<file path="src/rtl/mem_responder_if.sv">
// Signal bundle between the core's fetch/load/store ports, mem_responder and the single-port RAM.
interface mem_responder_if #(
  parameter int unsigned W  = 32,
  parameter int unsigned AW = 16
);
  logic          pc_en;
  logic [W-1:0]  pc;
  logic [W-1:0]  read_inst;
  logic          inst_valid;
  logic          load_en;
  logic [W-1:0]  l_addr;
  logic [W-1:0]  l_data;
  logic          l_valid;
  logic          store_en;
  logic [W-1:0]  s_addr;
  logic [W-1:0]  s_data;
  logic          sb_full;
  logic          sb_empty;
  logic          ram_en;
  logic          ram_we;
  logic [AW-1:0] ram_addr;
  logic [W-1:0]  ram_wdata;
  logic [W-1:0]  ram_rdata;

  modport slave (
    input  pc_en, pc, load_en, l_addr, store_en, s_addr, s_data, ram_rdata,
    output read_inst, inst_valid, l_data, l_valid, sb_full, sb_empty,
           ram_en, ram_we, ram_addr, ram_wdata
  );

  modport master (
    output pc_en, pc, load_en, l_addr, store_en, s_addr, s_data, ram_rdata,
    input  read_inst, inst_valid, l_data, l_valid, sb_full, sb_empty,
           ram_en, ram_we, ram_addr, ram_wdata
  );
endinterface

</file>
<file path="src/rtl/mem_responder.sv">
// Serves fetch, load and store ports from one single-port synchronous RAM,
// with a store buffer that forwards to loads and drains when the RAM is free.
module mem_responder #(
  parameter int unsigned W        = 32,
  parameter int unsigned AW       = 16,
  parameter int unsigned SB_DEPTH = 4
) (
  input  logic           clk,
  input  logic           rst,
  mem_responder_if.slave bus
);

  localparam int unsigned PW = (SB_DEPTH > 1) ? $clog2(SB_DEPTH) : 1;
  localparam int unsigned CW = PW + 1;

  typedef enum logic [1:0] {
    G_IDLE,
    G_DRAIN,
    G_FETCH,
    G_LOAD
  } grant_e;

  logic [AW-1:0] sb_addr_q [SB_DEPTH];
  logic [W-1:0]  sb_data_q [SB_DEPTH];
  logic [PW-1:0] rd_ptr_q, rd_ptr_d;
  logic [PW-1:0] wr_ptr_q, wr_ptr_d;
  logic [CW-1:0] count_q, count_d;

  logic          fp_valid_q, fp_valid_d;
  logic [AW-1:0] fp_addr_q, fp_addr_d;
  logic          lp_valid_q, lp_valid_d;
  logic [AW-1:0] lp_addr_q, lp_addr_d;

  logic          resp_fetch_q, resp_fetch_d;
  logic          resp_load_q, resp_load_d;
  logic          fwd_valid_q, fwd_valid_d;
  logic [W-1:0]  inst_q, inst_d;
  logic [W-1:0]  ldata_q, ldata_d;

  logic [AW-1:0] pc_waddr, l_waddr, s_waddr;
  logic          fetch_req, load_req;
  logic [AW-1:0] fetch_waddr, load_waddr;
  logic          fwd_hit, load_hit;
  logic [W-1:0]  fwd_data;
  logic [PW-1:0] fwd_idx;
  logic          sb_is_full, drain;
  grant_e        grant;

  logic          ram_en_c, ram_we_c;
  logic [AW-1:0] ram_addr_c;
  logic [W-1:0]  ram_wdata_c;

  logic          unused_addr_bits;

  assign pc_waddr = bus.pc[AW+1:2];
  assign l_waddr  = bus.l_addr[AW+1:2];
  assign s_waddr  = bus.s_addr[AW+1:2];
  assign unused_addr_bits = ^{bus.pc[W-1:AW+2], bus.pc[1:0],
                              bus.l_addr[W-1:AW+2], bus.l_addr[1:0],
                              bus.s_addr[W-1:AW+2], bus.s_addr[1:0]};

  // A pending request is older than a new strobe of the same type, so it goes first.
  assign fetch_req   = fp_valid_q | bus.pc_en;
  assign fetch_waddr = fp_valid_q ? fp_addr_q : pc_waddr;
  assign load_req    = lp_valid_q | bus.load_en;
  assign load_waddr  = lp_valid_q ? lp_addr_q : l_waddr;
  assign sb_is_full  = (count_q == CW'(SB_DEPTH));

  // Youngest-match search: walk oldest to youngest, then the store arriving now.
  always_comb begin
    fwd_hit  = 1'b0;
    fwd_data = '0;
    fwd_idx  = '0;
    for (int unsigned i = 0; i < SB_DEPTH; i++) begin
      fwd_idx = rd_ptr_q + PW'(i);
      if ((CW'(i) < count_q) && (sb_addr_q[fwd_idx] == load_waddr)) begin
        fwd_hit  = 1'b1;
        fwd_data = sb_data_q[fwd_idx];
      end
    end
    if (bus.store_en && (s_waddr == load_waddr)) begin
      fwd_hit  = 1'b1;
      fwd_data = bus.s_data;
    end
  end

  assign load_hit = load_req & fwd_hit;

  // One RAM grant per cycle in strict priority order.
  always_comb begin
    grant = G_IDLE;
    if (sb_is_full) begin
      grant = G_DRAIN;
    end else if (fetch_req) begin
      grant = G_FETCH;
    end else if (load_req && !fwd_hit) begin
      grant = G_LOAD;
    end else if (count_q != '0) begin
      grant = G_DRAIN;
    end
  end

  assign drain = (grant == G_DRAIN);

  // RAM command for the granted requester.
  always_comb begin
    ram_en_c    = 1'b0;
    ram_we_c    = 1'b0;
    ram_addr_c  = '0;
    ram_wdata_c = '0;
    case (grant)
      G_DRAIN: begin
        ram_en_c    = 1'b1;
        ram_we_c    = 1'b1;
        ram_addr_c  = sb_addr_q[rd_ptr_q];
        ram_wdata_c = sb_data_q[rd_ptr_q];
      end
      G_FETCH: begin
        ram_en_c   = 1'b1;
        ram_addr_c = fetch_waddr;
      end
      G_LOAD: begin
        ram_en_c   = 1'b1;
        ram_addr_c = load_waddr;
      end
      default: ;
    endcase
  end

  // Next state for pending registers, response steering, held data and buffer pointers.
  always_comb begin
    fp_valid_d   = fp_valid_q;
    fp_addr_d    = fp_addr_q;
    lp_valid_d   = lp_valid_q;
    lp_addr_d    = lp_addr_q;
    resp_fetch_d = (grant == G_FETCH);
    resp_load_d  = (grant == G_LOAD);
    fwd_valid_d  = load_hit;
    inst_d       = inst_q;
    ldata_d      = ldata_q;
    rd_ptr_d     = rd_ptr_q;
    wr_ptr_d     = wr_ptr_q;
    count_d      = count_q + CW'(bus.store_en) - CW'(drain);

    if (fetch_req) begin
      if (grant == G_FETCH) begin
        fp_valid_d = fp_valid_q & bus.pc_en;
        fp_addr_d  = pc_waddr;
      end else begin
        fp_valid_d = 1'b1;
        fp_addr_d  = bus.pc_en ? pc_waddr : fp_addr_q;
      end
    end

    if (load_req) begin
      if ((grant == G_LOAD) || load_hit) begin
        lp_valid_d = lp_valid_q & bus.load_en;
        lp_addr_d  = l_waddr;
      end else begin
        lp_valid_d = 1'b1;
        lp_addr_d  = bus.load_en ? l_waddr : lp_addr_q;
      end
    end

    if (resp_fetch_q) inst_d  = bus.ram_rdata;
    if (resp_load_q)  ldata_d = bus.ram_rdata;
    if (load_hit)     ldata_d = fwd_data;

    if (drain)        rd_ptr_d = rd_ptr_q + PW'(1);
    if (bus.store_en) wr_ptr_d = wr_ptr_q + PW'(1);
  end

  always_ff @(posedge clk or posedge rst) begin
    if (rst) begin
      rd_ptr_q     <= '0;
      wr_ptr_q     <= '0;
      count_q      <= '0;
      fp_valid_q   <= 1'b0;
      fp_addr_q    <= '0;
      lp_valid_q   <= 1'b0;
      lp_addr_q    <= '0;
      resp_fetch_q <= 1'b0;
      resp_load_q  <= 1'b0;
      fwd_valid_q  <= 1'b0;
      inst_q       <= '0;
      ldata_q      <= '0;
    end else begin
      rd_ptr_q     <= rd_ptr_d;
      wr_ptr_q     <= wr_ptr_d;
      count_q      <= count_d;
      fp_valid_q   <= fp_valid_d;
      fp_addr_q    <= fp_addr_d;
      lp_valid_q   <= lp_valid_d;
      lp_addr_q    <= lp_addr_d;
      resp_fetch_q <= resp_fetch_d;
      resp_load_q  <= resp_load_d;
      fwd_valid_q  <= fwd_valid_d;
      inst_q       <= inst_d;
      ldata_q      <= ldata_d;
    end
  end

  // Entry storage needs no reset: the count alone decides which slots are live.
  always_ff @(posedge clk) begin
    if (bus.store_en) begin
      sb_addr_q[wr_ptr_q] <= s_waddr;
      sb_data_q[wr_ptr_q] <= bus.s_data;
    end
  end

  // RAM read data is steered straight through in the response cycle, else the last value is held.
  assign bus.read_inst  = resp_fetch_q ? bus.ram_rdata : inst_q;
  assign bus.inst_valid = resp_fetch_q;
  assign bus.l_data     = resp_load_q ? bus.ram_rdata : ldata_q;
  assign bus.l_valid    = resp_load_q | fwd_valid_q;
  assign bus.sb_full    = sb_is_full;
  assign bus.sb_empty   = (count_q == '0);
  assign bus.ram_en     = ram_en_c;
  assign bus.ram_we     = ram_we_c;
  assign bus.ram_addr   = ram_addr_c;
  assign bus.ram_wdata  = ram_wdata_c;

endmodule
</file>
<file path="src/flat_wrapper.sv">
// flat-port wrapper written by rule: the top's interface ports become plain ports
module mem_responder_flat 
#(
  parameter int unsigned W        = 32,
  parameter int unsigned AW       = 16,
  parameter int unsigned SB_DEPTH = 4
)
  (clk, rst, bus_pc_en, bus_pc, bus_load_en, bus_l_addr, bus_store_en, bus_s_addr, bus_s_data, bus_ram_rdata, bus_read_inst, bus_inst_valid, bus_l_data, bus_l_valid, bus_sb_full, bus_sb_empty, bus_ram_en, bus_ram_we, bus_ram_addr, bus_ram_wdata);
  mem_responder_if #(.W(W), .AW(AW)) bus_i ();
  input  logic clk;
  input  logic rst;
  input wire logic [$bits(bus_i.pc_en)-1:0] bus_pc_en;
  input wire logic [$bits(bus_i.pc)-1:0] bus_pc;
  input wire logic [$bits(bus_i.load_en)-1:0] bus_load_en;
  input wire logic [$bits(bus_i.l_addr)-1:0] bus_l_addr;
  input wire logic [$bits(bus_i.store_en)-1:0] bus_store_en;
  input wire logic [$bits(bus_i.s_addr)-1:0] bus_s_addr;
  input wire logic [$bits(bus_i.s_data)-1:0] bus_s_data;
  input wire logic [$bits(bus_i.ram_rdata)-1:0] bus_ram_rdata;
  output wire logic [$bits(bus_i.read_inst)-1:0] bus_read_inst;
  output wire logic [$bits(bus_i.inst_valid)-1:0] bus_inst_valid;
  output wire logic [$bits(bus_i.l_data)-1:0] bus_l_data;
  output wire logic [$bits(bus_i.l_valid)-1:0] bus_l_valid;
  output wire logic [$bits(bus_i.sb_full)-1:0] bus_sb_full;
  output wire logic [$bits(bus_i.sb_empty)-1:0] bus_sb_empty;
  output wire logic [$bits(bus_i.ram_en)-1:0] bus_ram_en;
  output wire logic [$bits(bus_i.ram_we)-1:0] bus_ram_we;
  output wire logic [$bits(bus_i.ram_addr)-1:0] bus_ram_addr;
  output wire logic [$bits(bus_i.ram_wdata)-1:0] bus_ram_wdata;
  assign bus_i.pc_en = bus_pc_en;
  assign bus_i.pc = bus_pc;
  assign bus_i.load_en = bus_load_en;
  assign bus_i.l_addr = bus_l_addr;
  assign bus_i.store_en = bus_store_en;
  assign bus_i.s_addr = bus_s_addr;
  assign bus_i.s_data = bus_s_data;
  assign bus_i.ram_rdata = bus_ram_rdata;
  assign bus_read_inst = bus_i.read_inst;
  assign bus_inst_valid = bus_i.inst_valid;
  assign bus_l_data = bus_i.l_data;
  assign bus_l_valid = bus_i.l_valid;
  assign bus_sb_full = bus_i.sb_full;
  assign bus_sb_empty = bus_i.sb_empty;
  assign bus_ram_en = bus_i.ram_en;
  assign bus_ram_we = bus_i.ram_we;
  assign bus_ram_addr = bus_i.ram_addr;
  assign bus_ram_wdata = bus_i.ram_wdata;
  mem_responder #(.W(W), .AW(AW), .SB_DEPTH(SB_DEPTH)) u_core (.clk(clk), .rst(rst), .bus(bus_i));
endmodule
</file>
<file path="config.mk">
export PLATFORM = ihp-sg13g2
export DESIGN_NAME = mem_responder_flat
export DESIGN_NICKNAME = d
export VERILOG_FILES = /design/src/rtl/mem_responder_if.sv /design/src/rtl/mem_responder.sv /design/src/flat_wrapper.sv
export SDC_FILE = /design/constraint.sdc
export NUM_CORES = 1
export LEC_CHECK = 0
export BUFFER_PORTS_ARGS = -buffer_cell sg13g2_buf_2
export CAP_MARGIN = 20
export CELL_PAD_IN_SITES_DETAIL_PLACEMENT = 1
export CELL_PAD_IN_SITES_GLOBAL_PLACEMENT = 2
export CORE_MARGIN = 20
export CORE_UTILIZATION = 43
export DETAILED_ROUTE_END_ITERATION = 12
export GPL_TIMING_DRIVEN = 0
export PLACE_DENSITY_LB_ADDON = 0.1
export SKIP_LAST_GASP = 1
export SLEW_MARGIN = 20
export SYNTH_ARGS = -nofsm -noshare
export SYNTH_HDL_FRONTEND = slang
export SYNTH_SLANG_ARGS = --single-unit
</file>
<file path="constraint.sdc">
create_clock -name clk -period 4.3 [get_ports clk]
set_input_delay 0.86 -clock clk [delete_from_list [all_inputs] [get_ports clk]]
set_output_delay 0.86 -clock clk [all_outputs]
set_load 0.01 [all_outputs]
</file>
==> qor.txt <==
Status: finished clean
TritonCTS Buffers: 47
Synthesis-stage register bit count: 300
Dpl ws: 149.7 ps
Setup violators final: 0
Root Driver: buf_16
Tap cell count: 0
Vias in the first global route: 19550
Clk slew on worst S/H paths: 30 ps
Fraction of power spent switching nets: 34.46%
# nets final: 2970
DPL Wire Length: 96370 µm
I/O pin cnt: 283
Slew Limit Fails: 0
Most common library cells after synthesis: mux2_1, dfrbpq_1, o21ai_1
Cell Area, Synth: 0.03717 mm²
Non-Filler Instances: 2806
Synth top area share: 39.54%
Register area share after synthesis: 39.54%
Worst endpoint required time: 3440 ps
Power per Cell Area: 357.5 mW/mm²
Cell-internal power: 10.32 mW
Post-Syn Instances: 2174
Total GRT Usage: 13.46%
Share of cells above drive strength 1: 12.83%
Max-capacitance violation count: 0
FF+latch area: 0.01470 mm²
Hold_buf cts: 0
CP peak stage delay: 280 ps
Commonest register cell after synthesis: dfrbpq_1
Row cnt: 77
Peak supply drop: 0.004163 V
Final Skew: 8.743 ps
Fill count: 5719
Critical path endpoint category: output pin
Logic pwr share: 47.2%
Crit-path cells: buf_16 -> buf_16 -> buf_2 -> buf_4 -> buf_1 -> mux4_1 -> xnor2_1 -> nand2_1 -> nor3_1 -> a22oi_1 -> nand3_1 -> buf_4 -> a21oi_2 -> buf_8 -> inv_16 -> buf_1 -> buf_16 -> buf_1 -> a21o_1 -> buf_2
Post-DRT Antenna Nets: 0
Multi-input gate area: 0.01900 mm²
Drt initial violations: 1146
Actual slew at the worst max-slew pin: 442.0 ps
Port Buffers: 215
Leak Pwr: 2624 nW
Area growth syn-to-layout: 18.50%
Area leader, netlist: dfrbpq_1
Max-fanout violation count: 0
Synth unique cells: 35
Post-layout minimum cycle time: 4116 ps
CTS tree: built
Longest Clk Path Bufs: 3
Largest net degree at the start of global routing: 9
Worst Hold Class: flip-flop to flip-flop
Via count: 18600
CP arrival: 3260 ps
YS warnings: 1
Clock sinks: 300
Starting Density: 43.47%
DP Cell Count: 2755
Wire per inst: 42.05 µm
Most common cell in the netlist: mux2_1
Final Cycle Share: 95.73%
Die area: 0.1116 mm²
First-pass GRT wire length: 167200 µm
Hold Vio Cnt, Final: 0
Die W: 334 µm
Worst relative slew slack: 82.37%
Crit start category: flip-flop
Htree depth: 3
Ranking of synthesized cells by area: dfrbpq_1, mux2_1, o21ai_1, mux4_1, buf_1
Initial antenna violation count: 0
Final worst setup slack: 183.6 ps
Vias per cell: 6.627
CP max FO: 8
Critical setup path kind: flip-flop to output pin
RSZ-0062 raised after global routing: no
Die height: 334 µm
Clock share of power: 16.3%
Diodes inserted: 0
Share of power burned in registers: 36.4%
Pre-Repair DR Iteration Count: 5
Slowest-stage cell, CP: buf_1
Residual DRC: 0
Sw Pwr: 5.426 mW
CORE AREA: 0.08550 mm²
Total gr overflow: 0
Syn_area_per_cell: 17.10 µm²
Fmax: 242.9 MHz
Clock Latency Late Sink: 280 ps
Sum Neg Setup Slack: 0 ps
DRT Wirelength: 118000 µm
GP Congestion: 0.5261
## per-stage QoR
stage	utilization (%)	total power, mW	area, µm²	hold WS [ps]
after detailed placement	48.86	13.07	41770	288.2
final	51.51	15.75	44040	297.5
after global placement	47.37	12.59	40500	282.6
after CTS	51.48	15.66	44020	295.5
after global routing	51.51	16.45	44040	310.8
after floorplan	-	10.61	38550	271.0
## cell type report
class | instances | area share [%]
inverters | 75 | 0.9928
multi-input cells | 1512 | 43.14
repair buffers | 391 | 7.378
clock inverters | 1 | 0.02472
tie cells | 192 | 3.164
flip-flops and latches | 300 | 33.37
plain buffers | 286 | 6.888
clock buffers | 49 | 5.046
## layer usage
layer | GRT usage, % | wire length, µm
Metal2 | 30.81 | 57080
Metal4 | 0.5055 | 4519
Metal3 | 23.13 | 55980
Metal5 | 0.1342 | 401
## worst max-delay path: cells and delay by family, from the launching register on
family	cells	cell delay, ps
buffers and inverters	12	1630
AO/OA/AOI/OAI	3	410
AND/OR/NAND/NOR	3	340
flip-flops	1	210
multiplexers	1	210
XOR/XNOR	1	180
## what timing repair did
item	4_1_cts	5_1_grt
cloned	0	0
endpoints found under the setup margin	11	7
pin swaps	0	1
gates resized for setup	5	6
setup buffers	0	1
endpoints found under the hold margin	0	0
## placed cells by master, fill, tap and decap left out, types with 58 or more instances in the layout
cell type    n
nand3_1     62
dfrbpq_1   300
buf_1      376
nor2_1     117
a21oi_1    103
xnor2_1     79
buf_16      58
nor2b_1     64
mux2_1     333
nor3_1      72
nand2_1    178
mux4_1      64
buf_2      249
inv_1       74
tiehi      192
o21ai_1    281
## sequential cells by signal (all words and copies together) (netlist names)
register	count
u_core.sb_data_q	128
u_core.sb_addr_q	64
u_core.inst_q	32
u_core.ldata_q	32
u_core.fp_addr_q	16
u_core.lp_addr_q	16
u_core.count_q	3
u_core.rd_ptr_q	2
u_core.wr_ptr_q	2
u_core.bus.inst_valid	1
u_core.fp_valid_q	1
u_core.fwd_valid_q	1
u_core.lp_valid_q	1
u_core.resp_load_q	1
## worst paths after layout
path / startpoint / to / slack [ps] / cells past startpoint
max: u_core.rd_ptr_q[1]$_DFFE_PP0P_ / bus_ram_addr[11] / 180 / 20
min: u_core.sb_data_q[3][15]$_DFFE_PP_ / u_core.sb_data_q[3][15]$_DFFE_PP_ / 300 / 2
max reg2reg: u_core.rd_ptr_q[0]$_DFFE_PP0P_ / u_core.ldata_q[29]$_DFF_PP0_ / 1150 / 17
min reg2reg: u_core.sb_data_q[3][15]$_DFFE_PP_ / u_core.sb_data_q[3][15]$_DFFE_PP_ / 300 / 2
max in group asynchronous: rst / u_core.ldata_q[3]$_DFF_PP0_ / 1940 / 8
min in group asynchronous: rst / u_core.lp_addr_q[9]$_DFFE_PP0P_ / 1260 / 4
## kinds of logic after synthesis
group | count (synthesis) | share of synthesized area, %
and+or+nand+nor | 570 | 12.84
AOI/OAI and AO/OA | 454 | 11.83
muxes | 401 | 23.03
buffers and inverters | 361 | 9.339
DFF | 300 | 39.54
xor gates and xnor gates | 87 | 3.398
other | 1 | 0.01953
## power groups by stage
stage | Combinational [mW] | Clock [mW] | Sequential, mW
finish | 7.44 | 2.57 | 5.74
detailed placement | 7.31 | 0 | 5.76
floorplan | 4.99 | 0 | 5.61
global placement | 6.86 | 0 | 5.74
global route | 7.96 | 2.67 | 5.81
CTS | 7.35 | 2.58 | 5.73
Power figures use the tool's default switching activity.
